[src/rtl/audio_pwm_sink.sv]
// PWM audio sink: samples enter a small FIFO via valid/ready, one is popped per sample
// period, and its value sets the PWM high time. Optional build macro: AUDIO_PWM_HOLD_LAST_EN.
module audio_pwm_sink #(
  parameter int unsigned DIV_48KHZ  = 259,
  parameter int unsigned FIFO_DEPTH = 4,
  parameter logic [7:0]  MIDSCALE   = 8'h80
) (
  input  logic                          clk,
  input  logic                          rstn,
  input  logic                          en_i,
  input  logic                          sample_valid_i,
  input  logic [7:0]                    sample_data_i,
  output logic                          sample_ready_o,
  input  logic                          underrun_clr_i,
  output logic                          pwm_o,
  output logic                          sample_tick_o,
  output logic                          underrun_o,
  output logic [$clog2(FIFO_DEPTH):0]   fifo_level_o
);

  localparam int unsigned CntW = $clog2(DIV_48KHZ + 1);
  localparam int unsigned CmpW = (CntW > 8) ? CntW : 8;
  localparam int unsigned PtrW = $clog2(FIFO_DEPTH);
  localparam int unsigned LvlW = PtrW + 1;
  localparam logic [CntW-1:0] CntMax = CntW'(DIV_48KHZ);
  localparam logic [LvlW-1:0] LvlFull = LvlW'(FIFO_DEPTH);

  if (DIV_48KHZ < 255) begin : g_div_chk
    $error("audio_pwm_sink: DIV_48KHZ must be >= 255");
  end
  if ((FIFO_DEPTH < 2) || ((FIFO_DEPTH & (FIFO_DEPTH - 1)) != 0)) begin : g_depth_chk
    $error("audio_pwm_sink: FIFO_DEPTH must be a power of two >= 2");
  end

  logic [CntW-1:0] r_cnt;
  logic [7:0]      r_cur;
  logic [7:0]      r_mem [FIFO_DEPTH];
  logic [PtrW-1:0] r_rd_ptr;
  logic [PtrW-1:0] r_wr_ptr;
  logic [LvlW-1:0] r_level;
  logic            r_pwm;
  logic            r_under;

  logic w_tick;
  logic w_full;
  logic w_empty;
  logic w_push;
  logic w_pop;

  always_comb begin
    w_tick  = en_i & (r_cnt == CntMax);
    w_full  = (r_level == LvlFull);
    w_empty = (r_level == '0);
    // Ready is forced low during reset even though the level is already zero.
    w_push  = sample_valid_i & sample_ready_o;
    w_pop   = w_tick & ~w_empty;
  end

  assign sample_ready_o = rstn & en_i & ~w_full;
  assign sample_tick_o  = w_tick;
  assign pwm_o          = r_pwm;
  assign underrun_o     = r_under;
  assign fifo_level_o   = r_level;

  // Storage is not reset; validity is tracked solely by the level and pointers.
  always_ff @(posedge clk) begin
    if (w_push) begin
      r_mem[r_wr_ptr] <= sample_data_i;
    end
  end

  always_ff @(posedge clk or negedge rstn) begin
    if (!rstn) begin
      r_cnt    <= '0;
      r_cur    <= MIDSCALE;
      r_rd_ptr <= '0;
      r_wr_ptr <= '0;
      r_level  <= '0;
      r_pwm    <= 1'b0;
    end else if (!en_i) begin
      r_cnt    <= '0;
      r_cur    <= MIDSCALE;
      r_rd_ptr <= '0;
      r_wr_ptr <= '0;
      r_level  <= '0;
      r_pwm    <= 1'b0;
    end else begin
      r_cnt <= w_tick ? '0 : r_cnt + CntW'(1);
      r_pwm <= (CmpW'(r_cnt) < CmpW'(r_cur));
      if (w_push) begin
        r_wr_ptr <= r_wr_ptr + PtrW'(1);
      end
      if (w_pop) begin
        r_cur    <= r_mem[r_rd_ptr];
        r_rd_ptr <= r_rd_ptr + PtrW'(1);
      end else if (w_tick) begin
`ifdef AUDIO_PWM_HOLD_LAST_EN
        r_cur <= r_cur;
`else
        r_cur <= MIDSCALE;
`endif
      end
      r_level <= r_level + LvlW'(w_push) - LvlW'(w_pop);
    end
  end

  // Sticky flag survives en_i = 0; a new underrun beats a simultaneous clear.
  always_ff @(posedge clk or negedge rstn) begin
    if (!rstn) begin
      r_under <= 1'b0;
    end else if (w_tick && w_empty) begin
      r_under <= 1'b1;
    end else if (underrun_clr_i) begin
      r_under <= 1'b0;
    end
  end

endmodule

[config.mk]
export PLATFORM = ihp-sg13g2
export DESIGN_NAME = audio_pwm_sink
export DESIGN_NICKNAME = d
export VERILOG_FILES = /design/src/rtl/audio_pwm_sink.sv
export SDC_FILE = /design/constraint.sdc
export NUM_CORES = 1
export LEC_CHECK = 0
export BUFFER_PORTS_ARGS = -buffer_cell sg13g2_buf_4
export CAP_MARGIN = 0
export CELL_PAD_IN_SITES_DETAIL_PLACEMENT = 1
export CELL_PAD_IN_SITES_GLOBAL_PLACEMENT = 2
export CORE_MARGIN = 22
export CORE_UTILIZATION = 43
export DETAILED_ROUTE_END_ITERATION = 16
export GPL_ROUTABILITY_DRIVEN = 0
export PLACE_DENSITY_LB_ADDON = 0.1
export SLEW_MARGIN = 20
export SYNTH_ARGS = -nofsm -noshare
export SYNTH_HDL_FRONTEND = slang
export SYNTH_SLANG_ARGS = --single-unit
[constraint.sdc]
create_clock -name clk -period 1.45 [get_ports clk]
set_input_delay 0.435 -clock clk [delete_from_list [all_inputs] [get_ports clk]]
set_output_delay 0.435 -clock clk [all_outputs]
set_load 0.02 [all_outputs]
[ihp-sg13g2_excerpts/config.mk]
# Some lines of ihp-sg13g2/config.mk
# The design's config.mk overrides what is set with ?=.
export DONT_USE_CELLS += \
sg13g2_lgcp_1 \
sg13g2_sighold \
sg13g2_slgcp_1 \
sg13g2_dfrbp_2
export IO_PLACER_V ?= Metal2
export IO_PLACER_H ?= Metal3
export MIN_ROUTING_LAYER    ?= Metal2
export MAX_ROUTING_LAYER    ?= Metal5
[ihp-sg13g2_excerpts/tech.lef]
# Some lines of ihp-sg13g2/lef/sg13g2_tech.lef
LAYER Metal1
  TYPE ROUTING ;
  DIRECTION HORIZONTAL ;
  PITCH 0.42 ;
  WIDTH 0.16 ;
END Metal1
LAYER Metal2
  TYPE ROUTING ;
  DIRECTION VERTICAL ;
  PITCH 0.48 ;
  WIDTH 0.20 ;
END Metal2
LAYER Metal3
  TYPE ROUTING ;
  DIRECTION HORIZONTAL ;
  PITCH 0.42 ;
  WIDTH 0.20 ;
END Metal3
LAYER Metal4
  TYPE ROUTING ;
  DIRECTION VERTICAL ;
  PITCH 0.48 ;
  WIDTH 0.20 ;
END Metal4
LAYER Metal5
  TYPE ROUTING ;
  DIRECTION HORIZONTAL ;
  PITCH 0.42 ;
  WIDTH 0.20 ;
END Metal5
# Some lines of ihp-sg13g2/lef/sg13g2_stdcell.lef
SITE CoreSite
  CLASS CORE ;
  SIZE 0.48 BY 3.78 ;
END CoreSite
[ihp-sg13g2_excerpts/setRC.tcl]
# Some lines of ihp-sg13g2/setRC.tcl
# Resistance in kohm and capacitance in pF, per um of wire. Final timing uses extracted values instead.
set_layer_rc -layer Metal2 -resistance 2.53519E-03 -capacitance 1.69121E-04
set_layer_rc -layer Metal3 -resistance 1.54329E-03 -capacitance 1.82832E-04
set_layer_rc -layer Metal4 -resistance 6.31424E-04 -capacitance 1.66454E-04
set_layer_rc -layer Metal5 -resistance 6.84051E-04 -capacitance 8.57431E-05
set_wire_rc -signal -resistance 2.07259E-03 -capacitance 1.73072E-04
set_wire_rc -clock -resistance 2.48603E-03 -capacitance 1.44812E-04
[ihp-sg13g2_excerpts/cells.lib]
/* Parts of the Liberty data used for synthesis and timing (excerpt, values as in the source).
   Cells: for some kinds of gate, the type with the most total area after synthesis of the first
   run. Some cells of the worst setup path after synthesis of the first run are included. Some of
   that path's arcs have their delay table, with only the index points near the path's slews and
   loads. Where several tables fit an arc's edges, the slowest sets its delay; tables that set no
   delay on this path are left out. Everything else is left out. */
/* ihp-sg13g2/lib/sg13g2_stdcell_typ_1p20V_25C.lib */
library (sg13g2_stdcell_typ_1p20V_25C) {
  delay_model : table_lookup;
  capacitive_load_unit (1,pf);
  leakage_power_unit : "1pW";
  time_unit : "1ns";
  voltage_unit : "1V";
  input_threshold_pct_fall : 50;
  input_threshold_pct_rise : 50;
  nom_temperature : 25;
  nom_voltage : 1.2;
  output_threshold_pct_fall : 50;
  output_threshold_pct_rise : 50;
  slew_lower_threshold_pct_fall : 20;
  slew_lower_threshold_pct_rise : 20;
  slew_upper_threshold_pct_fall : 80;
  slew_upper_threshold_pct_rise : 80;
  operating_conditions (sg13g2_stdcell_typ_1p20V_25C) {
    process : 1;
    temperature : 25;
    voltage : 1.2;
  }
  lu_table_template (TIMING_DELAY_7x7ds1) {
    variable_1 : input_net_transition;
    variable_2 : total_output_net_capacitance;
  }
  cell (sg13g2_dfrbpq_1) {
    area : 48.9888;
    cell_leakage_power : 510.516;
    pin (Q) {
      direction : "output";
      function : "IQ";
    }
    pin (CLK) {
      direction : "input";
      capacitance : 0.00276968;
      rise_capacitance : 0.00296935;
      fall_capacitance : 0.00253673;
    }
    pin (D) {
      direction : "input";
      capacitance : 0.00141962;
      rise_capacitance : 0.00140953;
      fall_capacitance : 0.00142972;
    }
    pin (RESET_B) {
      direction : "input";
      capacitance : 0.00508666;
      rise_capacitance : 0.00509659;
      fall_capacitance : 0.00507838;
    }
    ff (IQ,IQN) {
      clear : "RESET_B'";
      clocked_on : "CLK";
      next_state : "D";
    }
  }
  cell (sg13g2_mux2_1) {
    area : 18.144;
    cell_leakage_power : 246.339;
    pin (X) {
      direction : "output";
      function : "(!S*A0)+(S*A1)";
      timing () {
        related_pin : "S";
        timing_sense : negative_unate;
        timing_type : combinational;
        when : "(A0 * !A1)";
        cell_rise (TIMING_DELAY_7x7ds1) {
          index_1 ("0.0966, 0.174, 0.3294");
          index_2 ("0.001, 0.0234");
          values ( \
            "0.148863, 0.218209", \
            "0.169573, 0.238893", \
            "0.198968, 0.268352" \
          );
        }
      }
    }
    pin (A0) {
      direction : "input";
      capacitance : 0.00278055;
      rise_capacitance : 0.00282301;
      fall_capacitance : 0.00273808;
    }
    pin (A1) {
      direction : "input";
      capacitance : 0.00288461;
      rise_capacitance : 0.0029269;
      fall_capacitance : 0.00284232;
    }
    pin (S) {
      direction : "input";
      capacitance : 0.00505031;
      rise_capacitance : 0.00509659;
      fall_capacitance : 0.00500403;
    }
  }
  cell (sg13g2_nand2b_1) {
    area : 9.072;
    pin (Y) {
      direction : "output";
      function : "!(!A_N*B)";
      timing () {
        related_pin : "B";
        timing_sense : negative_unate;
        timing_type : combinational;
        cell_fall (TIMING_DELAY_7x7ds1) {
          index_1 ("0.0186, 0.0966, 0.174");
          index_2 ("0.001, 0.0234");
          values ( \
            "0.0378554, 0.132506", \
            "0.0611691, 0.167966", \
            "0.0754259, 0.198831" \
          );
        }
      }
    }
    pin (A_N) {
      direction : "input";
      capacitance : 0.00224218;
      rise_capacitance : 0.0022721;
      fall_capacitance : 0.00221226;
    }
    pin (B) {
      direction : "input";
      capacitance : 0.00302537;
      rise_capacitance : 0.00314371;
      fall_capacitance : 0.00290704;
    }
  }
  cell (sg13g2_nand3_1) {
    area : 9.072;
    pin (Y) {
      direction : "output";
      function : "!(A*B*C)";
      timing () {
        related_pin : "C";
        timing_sense : negative_unate;
        timing_type : combinational;
        cell_fall (TIMING_DELAY_7x7ds1) {
          index_1 ("0.0966, 0.174");
          index_2 ("0.001, 0.0234");
          values ( \
            "0.0828929, 0.223763", \
            "0.099889, 0.250183" \
          );
        }
      }
    }
    pin (A) {
      direction : "input";
      capacitance : 0.00287977;
      rise_capacitance : 0.00291574;
      fall_capacitance : 0.0028438;
    }
    pin (B) {
      direction : "input";
      capacitance : 0.00300949;
      rise_capacitance : 0.00311491;
      fall_capacitance : 0.00290407;
    }
    pin (C) {
      direction : "input";
      capacitance : 0.00297917;
      rise_capacitance : 0.00310025;
      fall_capacitance : 0.00285809;
    }
  }
  cell (sg13g2_nor2_1) {
    area : 7.2576;
    cell_leakage_power : 82.9235;
    pin (Y) {
      direction : "output";
      function : "!(A+B)";
    }
    pin (A) {
      direction : "input";
      capacitance : 0.00304068;
      rise_capacitance : 0.00301218;
      fall_capacitance : 0.00306918;
    }
    pin (B) {
      direction : "input";
      capacitance : 0.00291906;
      rise_capacitance : 0.00299277;
      fall_capacitance : 0.00284534;
    }
  }
  cell (sg13g2_nor4_2) {
    area : 21.7728;
    pin (Y) {
      direction : "output";
      function : "!(A+B+C+D)";
      timing () {
        related_pin : "D";
        timing_sense : negative_unate;
        timing_type : combinational;
        cell_rise (TIMING_DELAY_7x7ds1) {
          index_1 ("0.0186, 0.0966, 0.174");
          index_2 ("0.001, 0.0468");
          values ( \
            "0.0622659, 0.339914", \
            "0.0865372, 0.365531", \
            "0.10441, 0.392836" \
          );
        }
      }
    }
    pin (A) {
      direction : "input";
      capacitance : 0.00575888;
      rise_capacitance : 0.00569235;
      fall_capacitance : 0.0058254;
    }
    pin (B) {
      direction : "input";
      capacitance : 0.00571716;
      rise_capacitance : 0.00569981;
      fall_capacitance : 0.0057345;
    }
    pin (C) {
      direction : "input";
      capacitance : 0.00567206;
      rise_capacitance : 0.00570015;
      fall_capacitance : 0.00564397;
    }
    pin (D) {
      direction : "input";
      capacitance : 0.00553397;
      rise_capacitance : 0.00571868;
      fall_capacitance : 0.00534926;
    }
  }
}
======== Cells and area after synthesis of the first run, for the excerpt's cell types ========
cells by type
  cell              number  total area (um2)
  dfrbpq_1          58      2,841.4
  mux2_1            34      616.9
  nor2_1            17      123.4
  nand2b_1          10      90.7
  nor4_2            2       43.5
  nand3_1           4       36.3
  other types (24)  106     1,221.0
  total             231     4,973.2

======== Cell delays on the worst setup path before layout of the first run ========
No wires, ideal clock.
launch
  path kind ............................... input -> register
  input arrival ........................... 0.4350 ns
arc by arc
  cell      arc     edge in and out  input slew (ns)  load (pF)  arc delay (ns)
  nand2b_1  B to Y  rise to fall     0.0000           0.0081     0.0613
  nor4_2    D to Y  fall to rise     0.0615           0.0124     0.1450
  nand3_1   C to Y  rise to fall     0.1672           0.0140     0.1851
  mux2_1    S to X  fall to rise     0.1587           0.0051     0.1782
  mux2_1    S to X  rise to fall     0.0408           0.0014     0.1494
end of the path
  arrival ................................. 1.1540 ns
  data required time ...................... 1.3281 ns
  setup slack ............................. 0.1742 ns

==> impl_results.md, run 1 <==
* Status: complete, but fails checks
* Failing checks: fanout limit
* Unrepaired setup endpoints after global routing: no
* DR vias at 1838
* Worst Hold Path Cells at 1
* Number of global-route vias before repair at 2089
* Mapped Avg Cell Area at 21.5 um2
* Yosys cell types at 30
* Fmax at 723 MHz
* Critical path endpoint category: primary output
* Global-route wire length before repair at 12900 um
* Clk sinks at 58
* DRT Pass-1 Iters at 3
* Max-fanout violation count at 1
* GRT Total Usage at 5.07%
* Final Net Count at 332
* H-tree Lvls at 4
* Xor and xnor area share after synthesis at 3.50%
* Main area contributors after synthesis: dfrbpq_1, mux2_1, mux4_1
* # setup viols final at 0
* Hold WC Path Type: reg -> reg
* Congestion Overflow GR at 0
* Total CTS buffers at 17
* Initial antenna violation count at 0
* Crit path max fanout at 5
* Clock-pin slew on the worst setup and hold paths at 30 ps
* DRC at 0
* Tcrit/Tclk final at 95.4%
* Cells after Synth at 231
* Synth area leader: dfrbpq_1
* Slew Viols, Final at 0
* Clk root buf: buf_4
* Yosys reg bits at 58
* Initial Utilization at 43.9%
* Largest family of logic cells by synthesized area: multiplexers
* Die area at 0.0230 mm2
* Most common cell in the netlist: dfrbpq_1
* Relative slew slack at 90.1%
* Minimum clock period at 1380 ps
* WP data arrival at 950 ps
* Area of the multi-input gates at 0.00199 mm2
* Post-synthesis sequential area ratio at 57.1%
* Iter 0 DRT Violations at 66
* CP startpoint kind: flop
* Hold_ws at 272 ps
* Total negative setup slack at 0 ps
* Compound-Gate Fraction of Synth Area at 4.89%
* Row Count at 28
* Share of cells above drive strength 1 at 16.7%
* Fill count at 722
* TritonCTS clock tree: done
* Top cell types by occurrence after synthesis: dfrbpq_1, mux2_1, nor2_1
* Syn-to-layout area delta at 22.4%
* R2r worst-path depth at 7
* Ant. Diodes at 0
* Largest net degree at the start of global routing at 17
* Mux contribution to synthesized area at 18.5%
* Post-synthesis simple-gate area fraction at 12.8%
* I/O Buffers at 19
* Leak Pwr at 0.336 uW
* I/O pin cnt at 20
* Clock Latency Late Sink at 330 ps
* Required time worst endpoint at 1020 ps
* DP HPWL at 5780 um
* Antenna Nets Post-Route at 0
* DR vias/cell at 5.69
* Yosys warning count at 1
* Synth Cell Area at 0.00497 mm2
* Area share of the largest cell type after synthesis at 57.1%
* Die height at 152 um
* Clk_skew at 3.27 ps
* Die X at 152 um
* DR WL/cell at 24.7 um
* N_taps at 0
* Core ar. at 0.0113 mm2
* Least-Margin Pin Slew at 249 ps
* Storage cell area at 0.00285 mm2
* Longest Clk Path Bufs at 2
* Pwr dens at 638 mW/mm2
* Worst vdd ir at 3.97 mV
* Total Wirelength at 7970 um
* Critical path class: reg -> out
* Max-cap viol count at 0
* Ys flop type: dfrbpq_1
* Hold Vio Cnt, Final at 0
timing repair:
| action | in CTS | in global routing |
|---|---|---|
| hold buffers | 0 | 0 |
| pin swaps | 1 | 2 |
| setup endpoints to repair | 1 | 1 |
| setup buffers | 1 | 5 |
| gates resized for setup | 3 | 4 |
sequential cells by signal, indices dropped and copies added, names as in the netlist:
register	flops
r_wr_ptr	2
r_mem	32
r_cur	8
r_cnt	9
pwm_o	1
underrun_o	1
fifo_level_o	3
r_rd_ptr	2
final timing paths:
| path | startpoint | slack [ps] | endpoint |
|---|---|---|---|
| min in group asynchronous | rstn | 510 | fifo_level_o[1]$_DFF_PN0_ |
| min | r_cnt[0]$_DFF_PN0_ | 270 | r_cnt[0]$_DFF_PN0_ |
| min reg2reg | r_cnt[0]$_DFF_PN0_ | 270 | r_cnt[0]$_DFF_PN0_ |
| max in group asynchronous | rstn | 630 | r_cnt[8]$_DFF_PN0_ |
| max | r_cnt[2]$_DFF_PN0_ | 70 | sample_tick_o |
| max reg2reg | r_cnt[2]$_DFF_PN0_ | 180 | r_cur[3]$_DFFE_PN0P_ |
cell type report:
type,count,share of cell area [%]
inverters,16,1.43
clock buffers,17,6.44
flip-flops and latches,58,46.8
multi-input cells,149,32.7
repair buffers,45,8.28
tie cells,32,3.81
clock inverters,6,0.536
critical path, stage by stage, from the launching register on:
cell and delay (ps):
dfrbpq_2 210, nand2b_1 110, nor4_2 90, and2_1 110, buf_4 100
cells by family (layout without fill, tap and decap cells):
group           Yosys count  count (layout)
other cells               1              32
buf+inv                  23              84
compound gates           24              24
xor+xnor                 12              12
simple gates             71              71
mux                      42              42
flops                    58              58
report_power, final:
| group | internal [uW] | switching (uW) | total, uW |
|---|---|---|---|
| combinational | 131 | 88.9 | 220 |
| clock | 842 | 471 | 1310 |
| sequential | 2310 | 40.6 | 2350 |
per-stage QoR:
step / power (uW) / setup WS, ps / cell area, um2 / utilization, % / cells
after floorplan: 2500 / 174 / 5200 / - / 262
after global placement: 2580 / 3.90 / 5600 / 49.4 / 294
after detailed placement: 2580 / -29.8 / 5600 / 49.4 / 294
after CTS: 3910 / 1.57 / 6040 / 53.3 / 318
after global routing: 4010 / 1.41 / 6090 / 53.7 / 323
final: 3880 / 67.3 / 6090 / 53.7 / 323
placed cells by master, fill, tap and decap left out, types with 4 or more instances in the layout:
cell type | netlist | layout
a21oi_1 | 7 | 7
dfrbpq_2 | 0 | 6
tiehi | 1 | 32
and2_1 | 5 | 5
mux2_1 | 34 | 34
buf_8 | 0 | 18
xor2_1 | 4 | 4
inv_1 | 16 | 22
xnor2_1 | 8 | 8
nand2b_1 | 10 | 10
buf_2 | 1 | 4
o21ai_1 | 11 | 11
dfrbpq_1 | 58 | 52
nand2_1 | 15 | 15
nor2_1 | 17 | 17
buf_4 | 1 | 20
buf_1 | 5 | 20
nand3_1 | 4 | 4
mux4_1 | 8 | 8
layer usage:
metal / GRT usage [%] / routed length, um / up-vias
Metal5: 0 / 0 / -
Metal4: 0 / 0 / 0
Metal3: 7.80 / 3580 / 0
Metal2: 13.1 / 4390 / 835
Metal1: - / - / 1003
(Power assumes the default switching activity.)
==> run 2: changes to the inputs <==
Settings changed: CELL_PAD_IN_SITES_DETAIL_PLACEMENT 1 to 0, CELL_PAD_IN_SITES_GLOBAL_PLACEMENT 2 to 1, CORE_UTILIZATION 43 to 50.
==> run 2 against run 1 <==
Compared with the run above:
- the run still ends with fanout limit unresolved
- sequential power hardly changed
- register-to-register slack better by 50 ps
- worst hold slack gained 13 ps
- sequential share of layout area is 0.25 points lower
- flip-flop and latch count unchanged
- maximum frequency down 0.68%
- total power shrank 0.22%
- non-clock buffer count decreased by 1
- cell area up 0.42%
- via count fell by 1.9%
- largest cell class unchanged
- largest power group unchanged
==> impl_results.md, run 2 (synthesized netlist as in run 1, its figures left out) <==
* DR WL/cell at 23.3 um (-5.5%)
* I/O Buffers at 19 (unchanged)
* Total negative setup slack at 0 ps (unchanged)
* WP data arrival at 960 ps (about the same)
* WHS Endpoint: r_cur[0]$_DFFE_PN0P_
* R2r worst-path depth at 8 (+1)
* Slowest-stage cell, CP: dfrbpq_2
* Ant. Diodes at 0 (unchanged)
* Post-Place Cell Area at 0.00561 mm2 (+0.26%)
* Crit path largest cell delay at 180 ps (-30 ps)
* Fin util at 62.6% (+8.9 points)
* Clk sinks at 58 (unchanged)
* DP HPWL at 5520 um (-4.6%)
* Number of global-route vias before repair at 1984 (-5.0%)
* Hold Vio Cnt, Final at 0 (unchanged)
* Biggest regs: r_mem x32, r_cnt x9, r_cur x8
* Hold_buf cts at 0 (unchanged)
* CP startpoint kind: flop
* WL Metal2 at 4230 um (-3.7%)
* Hold WC Path Type: reg -> reg
* Total CTS buffers at 17 (unchanged)
* DRC at 0 (unchanged)
* Die height at 144 um (-5.2%)
* Hold_sp: r_cur[0]$_DFFE_PN0P_
* Worst vdd ir at 7.60 mV (+91%)
* Final Net Count at 331 (-0.30%)
* R2R Setup Slk at 230 ps (+50 ps)
* Max FFs per register at 32 (unchanged)
* DRT Pass-1 Iters at 4 (+1)
* N_taps at 0 (unchanged)
* Clk_skew at 2.97 ps (-0.301 ps)
* I/O pin cnt at 20 (unchanged)
* Initial antenna violation count at 0 (unchanged)
* Least-Margin Pin Slew at 245 ps (-3.86 ps)
* Row Count at 26 (-7.1%)
* Tcrit/Tclk final at 96.0% (+0.66 points)
* Top reg by flops: r_mem
* Metal4 routed WL at 94 um (+94 um)
* Required time worst endpoint at 1020 ps (about the same)
* Syn-to-layout area delta at 22.9%
* Most frequent cells in the layout: dfrbpq_1, mux2_1, tiehi
* Leak Pwr at 0.266 uW (-21%)
* Critical path endpoint category: primary output
* GRT Total Usage at 5.58% (+0.51 points)
* Worst r2r src: r_cnt[8]$_DFF_PN0_
* H-tree Lvls at 4 (unchanged)
* Initial Utilization at 50.9% (+7.0 points)
* Max-cap viol count at 0 (unchanged)
* Most common cell after layout, fill and taps aside: dfrbpq_1
* Longest Clk Path Bufs at 2 (unchanged)
* Worst Hold Path Cells at 2 (+1)
* Failing checks: fanout limit
* Iter 0 DRT Violations at 101 (+53%)
* Largest net degree at the start of global routing at 17 (unchanged)
* Die X at 144 um (-5.2%)
* WL Metal3 at 3180 um (-11%)
* Final worst setup slack at 57.8 ps (-9.51 ps)
* Design Area, Final at 0.00611 mm2 (+0.42%)
* Fmax at 718 MHz (-0.68%)
* Worst r2r dst: fifo_level_o[1]$_DFF_PN0_
* Antenna Nets Post-Route at 0 (unchanged)
* Total Wirelength at 7500 um (-5.8%)
* Clock-pin slew on the worst setup and hold paths at 30 ps (about the same)
* Status: complete, but fails checks
* DR vias at 1803 (-1.9%)
* Relative slew slack at 90.2% (+0.15 points)
* Critical path class: reg -> out
* Max-fanout violation count at 1 (unchanged)
* Congestion Overflow GR at 0 (unchanged)
* Pwr dens at 634 mW/mm2 (-0.63%)
* Core ar. at 0.00977 mm2 (-14%)
* Die area at 0.0207 mm2 (-10%)
* TritonCTS clock tree: done
* # setup viols final at 0 (unchanged)
* Crit path max fanout at 2 (-3)
* Minimum clock period at 1390 ps (+9.51 ps)
* DR vias/cell at 5.60 (-1.6%)
* Clk root buf: buf_4
* Slew Viols, Final at 0 (unchanged)
* Global-route wire length before repair at 12300 um (-5.1%)
* Unrepaired setup endpoints after global routing: yes
* Power Total at 3870 uW (-0.22%)
* Dpl ws at 40.3 ps (+70.1 ps)
* CP cell instances: nand2b_2, nor4_2, and2_1, buf_8
* Share of cells above drive strength 1 at 17.4% (+0.67 points)
* Clock Latency Late Sink at 330 ps (about the same)
run 2: cell count changes in the layout (fill, tap and decap cells not counted), sizes merged:
cell	delta
buf	-1
run 2: worst max-delay path by stage:
stage / startpoint / slack [ps] / cells after the start / endpoint
after global routing: r_cnt[2]$_DFF_PN0_ / -20 / 4 / sample_tick_o
final: r_cnt[2]$_DFF_PN0_ / 60 / 4 / sample_tick_o
after floorplan: en_i / 170 / 5 / fifo_level_o[1]$_DFF_PN0_
after detailed placement: en_i / 40 / 7 / fifo_level_o[1]$_DFF_PN0_
after global placement: en_i / 50 / 7 / fifo_level_o[1]$_DFF_PN0_
after CTS: r_cnt[2]$_DFF_PN0_ / 6 / 4 / sample_tick_o
run 2: power breakdown:
group / switching (uW) / internal (uW)
clock: 463 / 841
combinational: 88.4 / 133
sequential: 40.1 / 2310
total: 591 / 3280
run 2: area by class of cell:
type | instances | area (um2)
fillers | 485 | 3650
flip-flops and latches | 58 | 2850
clock inverters | 6 | 32.7
tie cells | 32 | 232
multi-input cells | 149 | 1990
clock buffers | 17 | 392
repair buffers | 44 | 528
inverters | 16 | 87.1
run 2: timing repair:
item                       CTS  global route
setup buffers                1             5
gates resized for setup      2             5
setup endpoints to repair    1             1
pin swaps                    1             3
run 2: through the flow:
| step | instances | hold slack, ps |
|---|---|---|
| floorplan | 262 | 260 |
| global placement | 293 | 274 |
| detailed placement | 293 | 282 |
| CTS | 317 | 290 |
| global route | 322 | 286 |
| finish | 322 | 285 |
run 2: critical path, delay by kind of cell (launching register included):
family / cells / cell delay (ps)
AND/OR/NAND/NOR: 3 / 370
flip-flops: 1 / 180
buffers and inverters: 1 / 80
run 2: metal layers:
layer | vias to the layer above | global-route usage (%) | share of wire, %
Metal1 | 1002 | - | -
Metal3 | 18 | 8.73 | 42
Metal5 | - | 0 | 0
Metal2 | 781 | 14.3 | 56
Metal4 | 2 | 0 | 1.3
==> run 3: changes to the inputs <==
Settings changed: CORE_UTILIZATION 50 to 40, PLACE_DENSITY set to 0.7, PLACE_DENSITY_LB_ADDON 0.1 to not set.
==> run 3 against run 2 <==
Compared with the run above:
- the run still ends with fanout limit unresolved
- worst hold slack worse by 3.6 ps
- combinational power barely moved
- global-route usage decreased by 0.91 points
- maximum frequency is 2.2% lower
- via count increased by 0.55%
- wire length up 0.11%
- clock power hardly changed
- sequential power about the same
- total power is essentially flat
- worst setup slack lost 31 ps
- critical path type unchanged
- critical endpoint unchanged
- largest cell class unchanged
- largest power group unchanged
==> impl_results.md, run 3 (synthesized netlist as in run 1, its figures left out) <==
* Clk_skew at 7.52 ps (+4.55 ps)
* Global-route wire length before repair at 12300 um (+0.64%)
* Max FFs per register at 32 (unchanged)
* Congestion Overflow GR at 0 (unchanged)
* Max-cap viol count at 0 (unchanged)
* Leak Pwr at 0.417 uW (+57%)
* Relative slew slack at 90.0% (-0.18 points)
* Dpl ws at 69.6 ps (+29.3 ps)
* Final std cells w/o fill at 326 (+1.2%)
* WP data arrival at 990 ps (+30 ps)
* Row Count at 29 (+12%)
* Fill count at 685 (+41%)
* Storage cell area at 0.00285 mm2 (+0.13%)
* Combinational share of power at 5.6% (about the same)
* # setup viols final at 0 (unchanged)
* Failing checks: fanout limit
* Tcrit/Tclk final at 98.1% (+2.1 points)
* Most frequent cells in the layout: dfrbpq_1, mux2_1, tiehi
* Share of cells above drive strength 1 at 17.8% (+0.40 points)
* Final worst setup slack at 26.9 ps (-30.8 ps)
* Largest net degree at the start of global routing at 17 (unchanged)
* Seq pwr share at 60.7% (about the same)
* Initial Utilization at 40.7% (-10 points)
* Die height at 156 um (+8.2%)
* Clock-pin slew on the worst setup and hold paths at 30 ps (about the same)
* Clock Latency Late Sink at 330 ps (about the same)
* I/O Buffers at 19 (unchanged)
* Core ar. at 0.0122 mm2 (+25%)
* GRT Total Usage at 4.67% (-0.91 points)
* Fmax at 703 MHz (-2.2%)
* CP startpoint kind: flop
* Final Net Count at 335 (+1.2%)
* Clock share of power at 33.7% (about the same)
* DR vias/cell at 5.56 (-0.68%)
* H-tree Lvls at 4 (unchanged)
* Internal power at 3280 uW (about the same)
* TritonCTS clock tree: done
* Syn-to-layout area delta at 23.5%
* Worst r2r src: r_cnt[3]$_DFF_PN0_
* I/O pin cnt at 20 (unchanged)
* Worst r2r dst: fifo_level_o[1]$_DFF_PN0_
* Hold_sp: r_cur[0]$_DFFE_PN0P_
* Ant. Diodes at 0 (unchanged)
* DRT Pass-1 Iters at 4 (unchanged)
* Area of the multi-input gates at 0.00199 mm2 (about the same)
* Status: complete, but fails checks
* Longest Clk Path Bufs at 2 (unchanged)
* Crit path max fanout at 5 (+3)
* Critical path endpoint category: primary output
* Net switching power at 591 uW (about the same)
* DRC at 0 (unchanged)
* Critical path class: reg -> out
* Hold_ws at 281 ps (-3.57 ps)
* Initial antenna violation count at 0 (unchanged)
* Antenna Nets Post-Route at 0 (unchanged)
* Die area at 0.0242 mm2 (+17%)
* Hold Vio Cnt, Final at 0 (unchanged)
* Worst Hold Path Cells at 2 (unchanged)
* Clk root buf: buf_4
* WHS Endpoint: r_cur[0]$_DFFE_PN0P_
* Required time worst endpoint at 1020 ps (about the same)
* Sw Share at 15.3% (about the same)
* Least-Margin Pin Slew at 250 ps (+4.51 ps)
* # placed instances at 291 (-0.68%)
* N_taps at 0 (unchanged)
* R2R Setup Slk at 70 ps (-160 ps)
* Clk sinks at 58 (unchanged)
* Unrepaired setup endpoints after global routing: yes
* Total Wirelength at 7510 um (+0.11%)
* Minimum clock period at 1420 ps (+30.8 ps)
* Worst vdd ir at 4.31 mV (-43%)
* Biggest regs: r_mem x32, r_cnt x9, r_cur x8
* Slew Viols, Final at 0 (unchanged)
* Hold_buf cts at 0 (unchanged)
* Most common cell after layout, fill and taps aside: dfrbpq_1
* Top reg by flops: r_mem
* Total CTS buffers at 17 (unchanged)
* DP HPWL at 5380 um (-2.4%)
* Die X at 156 um (+8.2%)
* Fin util at 50.3% (-12 points)
* Iter 0 DRT Violations at 69 (-32%)
* DR WL/cell at 23.0 um (-1.1%)
* Number of global-route vias before repair at 2042 (+2.9%)
* R2r worst-path depth at 9 (+1)
* Pwr dens at 631 mW/mm2 (-0.42%)
* Max-fanout violation count at 1 (unchanged)
* DR vias at 1813 (+0.55%)
* Hold WC Path Type: reg -> reg
==> run 3: final cells by class <==
type | count | share of cell area, %
sequential | 58 | 46.5
multi-input combinational | 149 | 32.4
timing repair buffer | 48 | 8.95
clock buffer | 17 | 6.38
tie | 32 | 3.78
inverter | 16 | 1.45
clock inverter | 6 | 0.532
==> run 3: how the worst max path moves through the flow <==
stage,start,to,cells past startpoint
final,r_cnt[2]$_DFF_PN0_,sample_tick_o,4
after global routing,r_cnt[2]$_DFF_PN0_,sample_tick_o,4
after CTS,r_cnt[1]$_DFF_PN0_,sample_tick_o,4
after detailed placement,rstn,r_mem[1][0]$_DFFE_PP_,7
after global placement,en_i,sample_tick_o,5
after floorplan,en_i,fifo_level_o[1]$_DFF_PN0_,5
==> run 3: through the flow <==
step | TNS, ps | instance area, um2 | total power, uW
floorplan | 0 | 5200 | 2500
global placement | 0 | 5580 | 2580
detailed placement | 0 | 5580 | 2580
CTS | 0 | 6060 | 3900
global route | -31.3 | 6140 | 4010
finish | 0 | 6140 | 3870
==> run 3: worst max-delay path, stage by stage, from the launching register on <==
cell and delay (ps):
dfrbpq_2 200, nand2b_1 120, nor4_2 110, and2_1 140, buf_8 90
==> run 3: repair_timing <==
action	in CTS	in global routing
resized for setup	5	7
setup buffers	6	6
endpoints found under the hold margin	0	0
pin swaps	2	3
setup endpoints to repair	1	10
==> run 3: per-layer routing <==
metal,share of wire (%),global-route usage [%],vias up,wire length [um]
Metal1,-,-,1011,-
Metal2,55,11.2,794,4110
Metal3,45,7.90,8,3370
Metal4,0.36,0,0,27
Metal5,0,0,-,0
==> run 3: power by group through the flow <==
stage	Combinational (uW)	Sequential [uW]	Clock [uW]
6_report	219	2350	1300
5_1_grt	243	2360	1410
4_1_cts	217	2350	1340
3_5_place_dp	212	2370	0
3_3_place_gp	210	2370	0
2_1_floorplan	144	2360	0
